--- config.mk ---
export PLATFORM = asap7
export DESIGN_NAME = reg_32_shift_ctrl
export DESIGN_NICKNAME = d
export VERILOG_FILES = /design/src/rtl/reg_32_shift_ctrl.sv
export SDC_FILE = /design/constraint.sdc
export NUM_CORES = 1
export LEC_CHECK = 0
export BUFFER_PORTS_ARGS = -buffer_cell BUFx2_ASAP7_75t_R
export CORE_MARGIN = 1
export CORE_UTILIZATION = 35
export CORNER = TC
export CTS_CLUSTER_DIAMETER = 15
export CTS_CLUSTER_SIZE = 30
export DETAILED_ROUTE_END_ITERATION = 10
export PLACE_DENSITY = 0.56
export SYNTH_ARGS = -nofsm -noshare
export SYNTH_HDL_FRONTEND = slang
export SYNTH_SLANG_ARGS = --single-unit
--- constraint.sdc ---
# times in ps, capacitances in fF
create_clock -name CLK -period 260 [get_ports CLK]
set_input_delay 13 -clock CLK [delete_from_list [all_inputs] [get_ports CLK]]
set_output_delay 13 -clock CLK [all_outputs]
set_load 0.5 [all_outputs]
--- src/rtl/reg_32_shift_ctrl.sv ---
// reg_32_shift_ctrl
//   Sequencer for a structural shift register. A command (word, direction,
//   length, fill bit) is accepted over CMD_VALID/CMD_READY, parallel-loaded
//   into the register for one cycle, and then shifted for the programmed
//   number of cycles. The bits coming back on SER_RET are collected into
//   RX_WORD, and DONE pulses for one cycle at the end of the command.
//
// Ports
//   CLK, RESET_L         clock, asynchronous active-low reset
//   CMD_VALID/CMD_READY  command handshake (READY only while idle)
//   CMD_WORD/DIR/LEN/FILL command fields (LEN 0 or > WIDTH means WIDTH)
//   SER_RET              serial bit returned by the register
//   ENB, MODO, DIR, D, S_IN  register control outputs
//   BUSY, DONE, RX_WORD  status and the collected word
//   All outputs are registered.
module reg_32_shift_ctrl #(
  parameter int WIDTH = 32,
  parameter int CNT_W = 6
) (
  input  logic             CLK,
  input  logic             RESET_L,
  input  logic             CMD_VALID,
  output logic             CMD_READY,
  input  logic [WIDTH-1:0] CMD_WORD,
  input  logic             CMD_DIR,
  input  logic [CNT_W-1:0] CMD_LEN,
  input  logic             CMD_FILL,
  input  logic             SER_RET,
  output logic             ENB,
  output logic [1:0]       MODO,
  output logic             DIR,
  output logic [WIDTH-1:0] D,
  output logic             S_IN,
  output logic             BUSY,
  output logic             DONE,
  output logic [WIDTH-1:0] RX_WORD
);

  typedef enum logic [1:0] {
    IDLE  = 2'd0,
    LOAD  = 2'd1,
    SHIFT = 2'd2,
    FIN   = 2'd3
  } state_t;

  state_t           r_state;
  state_t           w_state_nxt;
  logic [CNT_W-1:0] r_cnt;
  logic             r_dir;
  logic             r_fill;

  logic             w_accept;
  logic [CNT_W-1:0] w_len;
  logic [CNT_W-1:0] w_cnt;
  logic             w_ready;
  logic             w_enb;
  logic [1:0]       w_modo;
  logic             w_dir;
  logic [WIDTH-1:0] w_d;
  logic             w_s_in;
  logic             w_busy;
  logic             w_done;
  logic [WIDTH-1:0] w_rx;

  assign w_accept = CMD_VALID && CMD_READY;

  // Zero and anything above WIDTH both mean a full-width shift.
  always_comb begin
    w_len = CMD_LEN;
    if (CMD_LEN == '0 || CMD_LEN > CNT_W'(WIDTH))
      w_len = CNT_W'(WIDTH);
  end

  always_comb begin
    w_state_nxt = r_state;
    case (r_state)
      IDLE:    if (w_accept) w_state_nxt = LOAD;
      LOAD:    w_state_nxt = SHIFT;
      SHIFT:   if (r_cnt == CNT_W'(1)) w_state_nxt = FIN;
      FIN:     w_state_nxt = IDLE;
      default: w_state_nxt = IDLE;
    endcase
  end

  // Outputs are registered, so their next values follow the next state.
  // The word goes straight into D on acceptance; D holds it afterwards,
  // which doubles as the latched copy of the command word.
  always_comb begin
    w_ready = 1'b0;
    w_enb   = 1'b0;
    w_modo  = 2'b11;
    w_dir   = DIR;
    w_d     = D;
    w_s_in  = 1'b0;
    w_busy  = 1'b1;
    w_done  = 1'b0;
    case (w_state_nxt)
      IDLE: begin
        w_ready = 1'b1;
        w_busy  = 1'b0;
      end
      LOAD: begin
        w_enb  = 1'b1;
        w_modo = 2'b10;
        w_dir  = CMD_DIR;
        w_d    = CMD_WORD;
      end
      SHIFT: begin
        w_enb  = 1'b1;
        w_modo = 2'b00;
        w_dir  = r_dir;
        w_s_in = r_fill;
      end
      FIN: begin
        w_done = 1'b1;
      end
      default: ;
    endcase
  end

  always_comb begin
    w_cnt = r_cnt;
    w_rx  = RX_WORD;
    if (w_accept) begin
      w_cnt = w_len;
      w_rx  = '0;
    end else if (r_state == SHIFT) begin
      w_cnt = r_cnt - CNT_W'(1);
      if (r_dir)
        w_rx = {RX_WORD[WIDTH-2:0], SER_RET};
      else
        w_rx = {SER_RET, RX_WORD[WIDTH-1:1]};
    end
  end

  always_ff @(posedge CLK or negedge RESET_L) begin
    if (!RESET_L) begin
      r_state   <= IDLE;
      r_cnt     <= '0;
      r_dir     <= 1'b0;
      r_fill    <= 1'b0;
      CMD_READY <= 1'b1;
      ENB       <= 1'b0;
      MODO      <= 2'b11;
      DIR       <= 1'b0;
      D         <= '0;
      S_IN      <= 1'b0;
      BUSY      <= 1'b0;
      DONE      <= 1'b0;
      RX_WORD   <= '0;
    end else begin
      r_state   <= w_state_nxt;
      r_cnt     <= w_cnt;
      if (w_accept) begin
        r_dir  <= CMD_DIR;
        r_fill <= CMD_FILL;
      end
      CMD_READY <= w_ready;
      ENB       <= w_enb;
      MODO      <= w_modo;
      DIR       <= w_dir;
      D         <= w_d;
      S_IN      <= w_s_in;
      BUSY      <= w_busy;
      DONE      <= w_done;
      RX_WORD   <= w_rx;
    end
  end

endmodule

Word level (Yosys, flattened, before mapping)
Cells that the tools add are included.

cells by class
  order comparisons = 1
  reduce and logical (&&, ||, !) cells = 8
  add/subtract/negate cells = 1
  multiplexer cells = 16
  eq/ne operators = 7

operators by type and width
  cell                   count
  $mux W32               3
  $mux W6                3
  $eq A2 B2 Y1 const B   4
  $pmux W2 S4            1
  $eq A6 B1 Y1 const B   1
  $gt A6 B6 Y1 const B   1
  $logic_not A6 Y1       1
  $sub A6 B1 Y6 const B  1
  $mux W1                5
  $eq A2 B1 Y1 const B   2
  $logic_not A2 Y1       2
  $mux W2                2
  $pmux W2 S2            1
  $reduce_bool A2 Y1     2
  $pmux W1 S2            1
  $reduce_or A2 Y1       1
  $logic_and A1 B1 Y1    1
  $logic_or A1 B1 Y1     1

word-level totals
  input port bits = 44
  register bits after elaboration = 82
  logic and storage cells = 46
  output and inout bits = 72

Longest topological paths before layout
Gate-level depths: netlist of run 1.

  depth in word-level cells = 6
  gate-level depth with buffers = 6
  mapped depth without buffers = 5

Worst setup path after synthesis of run 1
Ideal clock, no wire load.

  path kind = register to register
  start = register r_state[1]
  end = register RX_WORD[1]
  required time = 231.8 ps
  period minus slack after synthesis = 220.4 ps
  library setup time = 28.2 ps
  path slack = 39.6 ps
  path buffers = 1
  stages on the path, launching flop included = 6
  data arrival time = 192.2 ps
  path through = DFFASRHQNx1 > INVx4 > AND2x4 > BUFx2 > OA211x2 > AOI211x1

on the way
  cells in the longest elaborated chain, start to end = 2

RTL lines
  item                          line  source
  start, declared               46    state_t r_state;
  start signal, assigned        152   r_state <= w_state_nxt;
  $eq A2 B2 Y1                  127   end else if (r_state == SHIFT) begin
  $reduce_bool A2 Y1 (no line)  n/a
  end signal, assigned          166   RX_WORD <= w_rx;
  end, declared                 36    output logic [WIDTH-1:0] RX_WORD

Every way passes these cells.
A chain may end at the register's enable or synchronous reset.

Final worst setup path of run 1
  start = register r_state[0]
  end = register D[20]

on the way
  cells in the longest elaborated chain, start to end = 3
  elaborated cells on any way between the ends = 8
  classes of those cells = 4 x eq/ne; 3 x mux; 1 x reduce/logical

RTL lines
  item                                        line  source
  $eq A2 B2 Y1, or another cell as far along  76    case (r_state)
  $pmux W2 S4 (*)                             76
  $eq A2 B1 Y1 (*)                            97    case (w_state_nxt)
  end signal, assigned                        162   D <= w_d;
  end, declared                               32    output logic [WIDTH-1:0] D,

Every way passes the cells marked *; elsewhere a longest branch is shown, timed or not.

==> results of run 1 <==
worst max-delay path: cells and delay by family, from the launching register on:
family	cells	cell delay, ps
and+or+nand+nor	2	78
buffers and inverters	1	31
DFF	1	84
AOI/OAI and AO/OA	1	15
timing repair:
item / CTS / global route
hold buffers: 85 / 3
resized for setup: 0 / 0
setup buffers: 0 / 0
endpoints found under the setup margin: 0 / 0
hold endpoints to repair: 61 / 3
routing by layer:
layer / routed length [um] / vias up / GRT usage
M1: - / 1767 / -
M2: 478 / 2494 / 0.148
M3: 663 / 220 / 0.146
M4: 78 / 86 / 0.0186
M5: 91 / 0 / 0.0391
M6: 0 / 0 / 0
M7: 0 / - / 0
registers in the layout (all words and copies together), names as in the netlist:
name	count
RX_WORD	32
DONE	1
BUSY	1
r_fill	1
DIR	1
r_dir	1
r_state	2
CMD_READY	1
ENB	1
S_IN	1
D	32
r_cnt	6
MODO	2
worst paths after layout:
path	from	endpoint
min reg2reg	r_fill$_DFFE_PN0P_	S_IN$_DFF_PN0_
max in group asynchronous	RESET_L	MODO[0]$_DFF_PN1_
min	RESET_L	RX_WORD[4]$_DFFE_PN0P_
max reg2reg	r_state[0]$_DFF_PN0_	D[20]$_DFFE_PN0P_
max	r_state[0]$_DFF_PN0_	D[20]$_DFFE_PN0P_
min in group CLK	SER_RET	RX_WORD[31]$_DFFE_PN0P_
layout make-up:
cell class,instances,area (um^2)
flip-flops and latches,82,31.1
multi-input cells,208,22.9
repair buffers,215,16.1
inverters,80,3.57
clock buffers,10,1.09
fillers,894,83.1
tie cells,82,3.59
clock inverters,3,0.219
well taps,94,2.74
power by group through the flow:
| stage | logic (W) | registers [W] | clock network (W) |
|---|---|---|---|
| floorplan | 0.000746 | 0.000743 | 0 |
| global placement | 0.000993 | 0.000763 | 0 |
| detailed placement | 0.000998 | 0.000765 | 0 |
| CTS | 0.00103 | 0.000754 | 0.000209 |
| global route | 0.00108 | 0.000765 | 0.000219 |
| finish | 0.00102 | 0.000752 | 0.000204 |
Yosys cell counts, types with 3 or more instances:
cell type and number:
AOI211x1 32, NAND2x1 6, OR2x2 32, DFFASRHQNx1 82, OA21x2 3, AND3x1 9, BUFx2 18, AO21x1 37
AND2x2 35, OA211x2 33, INVx1 77, AND4x1 3, BUFx3 5, XNOR2x2 5
per-stage QoR:
| step | total power [W] | setup slack (ps) | cell area (um^2) |
|---|---|---|---|
| after floorplan | 0.00149 | 39.6 | 63.0 |
| after global placement | 0.00176 | 32.0 | 73.6 |
| after detailed placement | 0.00176 | 31.3 | 73.6 |
| after CTS | 0.00200 | 28.0 | 81.1 |
| after global routing | 0.00207 | 18.0 | 81.3 |
| final | 0.00198 | 24.6 | 81.3 |
cells in the final DEF (no fill, tap or decap):
master,synthesis,routed
NOR2x1,2,2
OA211x2,33,33
DFFASRHQNx1,82,82
AO21x1,37,37
OA21x2,3,3
XOR2x2,2,2
INVx3,0,3
INVx4,1,1
BUFx4,0,9
INVx1,77,77
AND2x4,1,1
XNOR2x2,5,5
AO22x1,1,1
BUFx3,5,7
AO221x1,1,1
AOI22x1,1,1
NAND2x1,6,6
OR2x2,32,32
AND4x1,3,3
AND5x1,1,1
BUFx8,0,1
BUFx6f,1,5
OR4x1,1,1
INVx2,2,2
AOI21x1,1,1
BUFx2,18,203
OR5x1,1,1
AOI211x1,32,32
AND4x2,1,1
AND2x2,35,35
TIEHIx1,1,82
AND3x1,9,9
cells by family after synthesis:
| logic type | after synthesis |
|---|---|
| compound gates | 109 |
| simple gates | 92 |
| buf+inv | 104 |
| other cells | 1 |
| flops | 82 |
| xor+xnor | 7 |
==> impl_results.md, run 1 <==
* Status: finished, violations left
* Failing checks: negative hold slack
* Xor and xnor fraction of the mapped netlist area at 0.0189
* Dpl hpwl at 899 um
* Number of remaining DRC errors at 0
* Hold crit path type: in -> async
* Synth cell types at 29
* TritonCTS clock tree: built
* Clk network pwr share at 0.103
* Vias per cell at 5.90
* Synthesis Warnings at 1
* P_sw at 0.000724 W
* Largest family of logic cells by synthesized area: compound AO/OA/AOI/OAI gates
* Global-route wire length before repair at 2120 um
* Sw frac at 0.366
* Share of layout cells above drive strength 1 at 0.504
* Unrepaired setup endpoints after global routing: no
* Worst skew pair latency at 63 ps
* Setup total negative slack at 0 ps
* Global placement routability congestion at 0.558
* Post-synthesis instance area at 59.5 um^2
* Compound-Gate Fraction of Synth Area at 0.227
* Clk root buf: BUFx4
* FMAX at 4250 MHz
* Leading area contributor after synthesis: DFFASRHQNx1
* Max Cap Violations at 0
* Dominant cells by area after synthesis: DFFASRHQNx1 52%, AOI211x1 9.4%, OA211x2 6.5%
* Crit path max fanout at 32
* Nets@finish at 722
* Core area at 164 um^2
* Clock tree buffer depth at 2
* Critical Path End Type: register
* Reg power frac at 0.380
* Clock slew at reported path FFs at 24 ps
* Layout Utilization at 0.495
* Clock Sinks at 82
* Tcrit/Tclk final at 0.905
* P_int at 0.00125 W
* Post-synthesis adder-cell area fraction at 0
* Power Density at 24,300 nW/um^2
* Leakage power at 53.8 nW
* Critical path data required time at 305 ps
* Worst-Margin Slew at 83.7 ps
* Starting DRT DRC Count at 84
* Die Span X at 15.0 um
* CTS Buf Count at 9
* P&R area growth vs syn at 36.7%
* Synth Area per Inst at 0.151 um^2
* Initial Utilization at 0.362
* Die height at 15.0 um
* Combinational fraction of design power at 0.517
* Layout Cells excl Fill at 774
* Row cnt at 47
* Hold Violations, Final at 4
* I/O Pins at 116
* IO buf count at 115
* Final slew viol count at 0
* Crit path time final at 235 ps
* Yosys reg bits at 82
* Detailed Route WL at 1310 um
* Die Area at 226 um^2
* Pin count of the biggest net entering global routing at 40
* Startpoint types: register
* Gr ovfl total at 0
* Worst-case vdd ir drop at 4630 uV
* Post-DRT Antenna Nets at 0
* Pre-antenna DRT Iters at 3
* Final setup viols at 0
* Simple-Gate Fraction of Synth Area at 0.139
* Vias in the first global route at 4,585
* Async SR Flop Fraction at 1.00
* Inserted Diodes at 0
* Length in cells of the worst reg-to-reg path at 4
* Top-area cell type share of the netlist area at 0.522
* Worst EP arrival at 281 ps
* Critical path, cell by cell: AND4x2 -> BUFx6f -> AND2x2 -> AO21x1
* Type of the worst setup path: reg -> reg
* Reg2reg setup slack at 25 ps
* Synthesized netlist cell count at 395
* Crit path max-delay cell type: DFFASRHQNx1
* Total GRT Usage at 0.0719
* Final hold slack at -2.76 ps
* Sequential cell area fraction in the yosys report at 0.522
* Slew HR at 0.738
* H-tree depth at 3
* Setup Skew at 3.91 ps
* Top FF cell, synth: DFFASRHQNx1
* Max incr delay on CP at 84 ps
* Vias at 4,567
* Placed Cells at 673
* Routed len/inst at 1.70 um
No activity file was read; power rests on OpenSTA's default activity.
==> inputs of run 2 (changes only) <==
--- a/config.mk
+++ b/config.mk
@@ -12,6 +12,7 @@
 export CTS_CLUSTER_DIAMETER = 15
 export CTS_CLUSTER_SIZE = 30
 export DETAILED_ROUTE_END_ITERATION = 10
+export GPL_TIMING_DRIVEN = 0
 export PLACE_DENSITY = 0.56
 export SYNTH_ARGS = -nofsm -noshare
 export SYNTH_HDL_FRONTEND = slang
==> impl_results.md, run 2 (synthesized netlist as in run 1, its figures left out) <==
* Highest-count cells in the layout ignoring fill and taps: 222 x BUFx2, 82 x DFFASRHQNx1, 82 x TIEHIx1, 77 x INVx1, 37 x AO21x1
* Worst-case vdd ir drop at 5730 uV (+24%)
* Pre-antenna DRT Iters at 4 (+1)
* Starting DRT DRC Count at 118 (+40%)
* FMAX at 4190 MHz (-1.4%)
* Hold Violations, Final at 0 (-4)
* Reg power frac at 0.370 (-0.010)
* Max Cap Violations at 0 (unchanged)
* Hold crit path type: in -> reg
* Worst skew pair latency at 64 ps (about the same)
* Clock slew at reported path FFs at 27 ps (+2 ps)
* Sw frac at 0.362 (-0.00351)
* Post-DRT Antenna Nets at 0 (unchanged)
* Core area at 164 um^2 (unchanged)
* Clock Sinks at 82 (unchanged)
* Clock tree buffer depth at 2 (unchanged)
* TritonCTS clock tree: built
* Slew HR at 0.424 (-0.314)
* I/O Pins at 116 (unchanged)
* P_int at 0.00130 W (+3.2%)
* Leakage power at 56.4 nW (+4.8%)
* Type of the worst setup path: reg -> reg
* Combinational fraction of design power at 0.515 (-0.002)
* CTS Buf Count at 9 (unchanged)
* Global-route wire length before repair at 2140 um (+0.56%)
* Crit path max fanout at 10 (-69%)
* Share of layout cells above drive strength 1 at 0.516 (+0.0121)
* Inserted Diodes at 0 (unchanged)
* Number of remaining DRC errors at 0 (unchanged)
* Status: finished, final reports clean
* Critical path, cell by cell: INVx4 -> AND2x4 -> BUFx2 -> OA211x2 -> AOI211x1
* Vias per cell at 5.81 (-1.6%)
* Die Area at 226 um^2 (unchanged)
* P&R area growth vs syn at 39.8%
* Commonest non-fill, non-tap cell in the layout: BUFx2
* Routed len/inst at 1.64 um (-3.5%)
* Dpl hpwl at 925 um (+2.8%)
* Vias at 4,594 (+0.59%)
* Gr ovfl total at 0 (unchanged)
* Fill count at 884 (-1.1%)
* Global placement routability congestion at 0.536 (-3.9%)
* Setup total negative slack at 0 ps (unchanged)
* Row cnt at 47 (unchanged)
* Die height at 15.0 um (unchanged)
* Power Density at 24,400 nW/um^2 (+0.33%)
* Crit path max-delay cell type: DFFASRHQNx1
* Initial Utilization at 0.362 (unchanged)
* Final setup viols at 0 (unchanged)
* H-tree depth at 3 (unchanged)
* Clk network pwr share at 0.116 (+0.013)
* Total GRT Usage at 0.0726 (+0.000667)
* Die Span X at 15.0 um (unchanged)
* Startpoint types: register
* Max incr delay on CP at 77 ps (-7 ps)
* Final slew viol count at 0 (unchanged)
* Clk root buf: BUFx4
* CTS resizes at 0 (unchanged)
* Setup Skew at 4.93 ps (+1.02 ps)
* P_sw at 0.000736 W (+1.6%)
* Worst EP arrival at 283 ps (+3 ps)
* Placed Cells at 687 (+2.1%)
* Critical Path End Type: register
* Layout Cells excl Fill at 791 (+2.2%)
* Crit path time final at 239 ps (+3.23 ps)
* Tcrit/Tclk final at 0.918 (+0.0124)
* IO buf count at 115 (unchanged)
* Critical path data required time at 305 ps (about the same)
* Nets@finish at 737 (+2.1%)
* Total Power at 0.00203 W (+2.6%)
* Unrepaired setup endpoints after global routing: no
* Detailed Route WL at 1300 um (-1.4%)
* Pin count of the biggest net entering global routing at 42 (+5.0%)
* Worst-Margin Slew at 184 ps (+100 ps)
* Regs by FF count: D x32, RX_WORD x32, r_cnt x6
* Vias in the first global route at 4,591 (+0.13%)
run 2: final cells by class:
cell class	instances	area (um^2)	area share
repair buffers	206	15.8	0.189
clock inverters	3	0.262	0.00315
plain buffers	24	1.90	0.0228
clock buffers	12	1.40	0.0168
tie cells	82	3.59	0.0431
multi-input cells	208	22.9	0.275
well taps	94	2.74	0.0329
flip-flops and latches	82	31.1	0.374
inverters	80	3.57	0.0429
run 2: critical path: cells and delay by family, from the launching register on:
kind / cells / cell delay, ps
flops: 1 / 77
compound gates: 2 / 57
buf+inv: 2 / 51
simple gates: 1 / 30
run 2: repair_timing:
action / 4_1_cts / 5_1_grt
hold buffers: 89 / 0
endpoints found under the hold margin: 122 / 0
setup buffers: 0 / 0
run 2: final timing paths:
path	start	to	slack [ps]	cells past startpoint
max	r_state[1]$_DFF_PN0_	RX_WORD[2]$_DFFE_PN0P_	21	5
min	SER_RET	RX_WORD[0]$_DFFE_PN0P_	7	5
max reg2reg	r_state[1]$_DFF_PN0_	RX_WORD[2]$_DFFE_PN0P_	21	5
min reg2reg	r_fill$_DFFE_PN0P_	S_IN$_DFF_PN0_	61	1
max in group asynchronous	RESET_L	D[9]$_DFFE_PN0P_	164	5
min in group asynchronous	RESET_L	r_cnt[3]$_DFFE_PN0P_	14	5
run 2: routing by layer:
| metal | track usage | wire (um) | share of wire | up-vias |
|---|---|---|---|---|
| M1 | - | - | - | 1799 |
| M2 | 0.154 | 495 | 0.38 | 2506 |
| M3 | 0.146 | 636 | 0.49 | 202 |
| M4 | 0.0197 | 80 | 0.062 | 87 |
| M5 | 0.0353 | 82 | 0.063 | 0 |
| M6 | 0 | 0 | 0 | 0 |
| M7 | 0 | 0 | 0 | - |
run 2: power groups by stage:
stage	registers (W)	clock network, W	logic [W]
after floorplan	0.000743	0	0.000746
after global placement	0.000764	0	0.00101
after detailed placement	0.000764	0	0.00102
after CTS	0.000753	0.000240	0.00106
after global routing	0.000765	0.000250	0.00111
final	0.000751	0.000235	0.00105
run 2: stage by stage:
stage	setup WS (ps)	hold slack, ps	utilization	instance area (um^2)
2_1_floorplan	39.6	-13.7	-	63.0
3_3_place_gp	24.3	40.3	0.451	74.2
3_5_place_dp	24.5	31.7	0.456	75.1
4_1_cts	22.9	3.45	0.506	83.2
5_1_grt	11.6	3.26	0.506	83.2
6_report	21.4	6.87	0.506	83.2
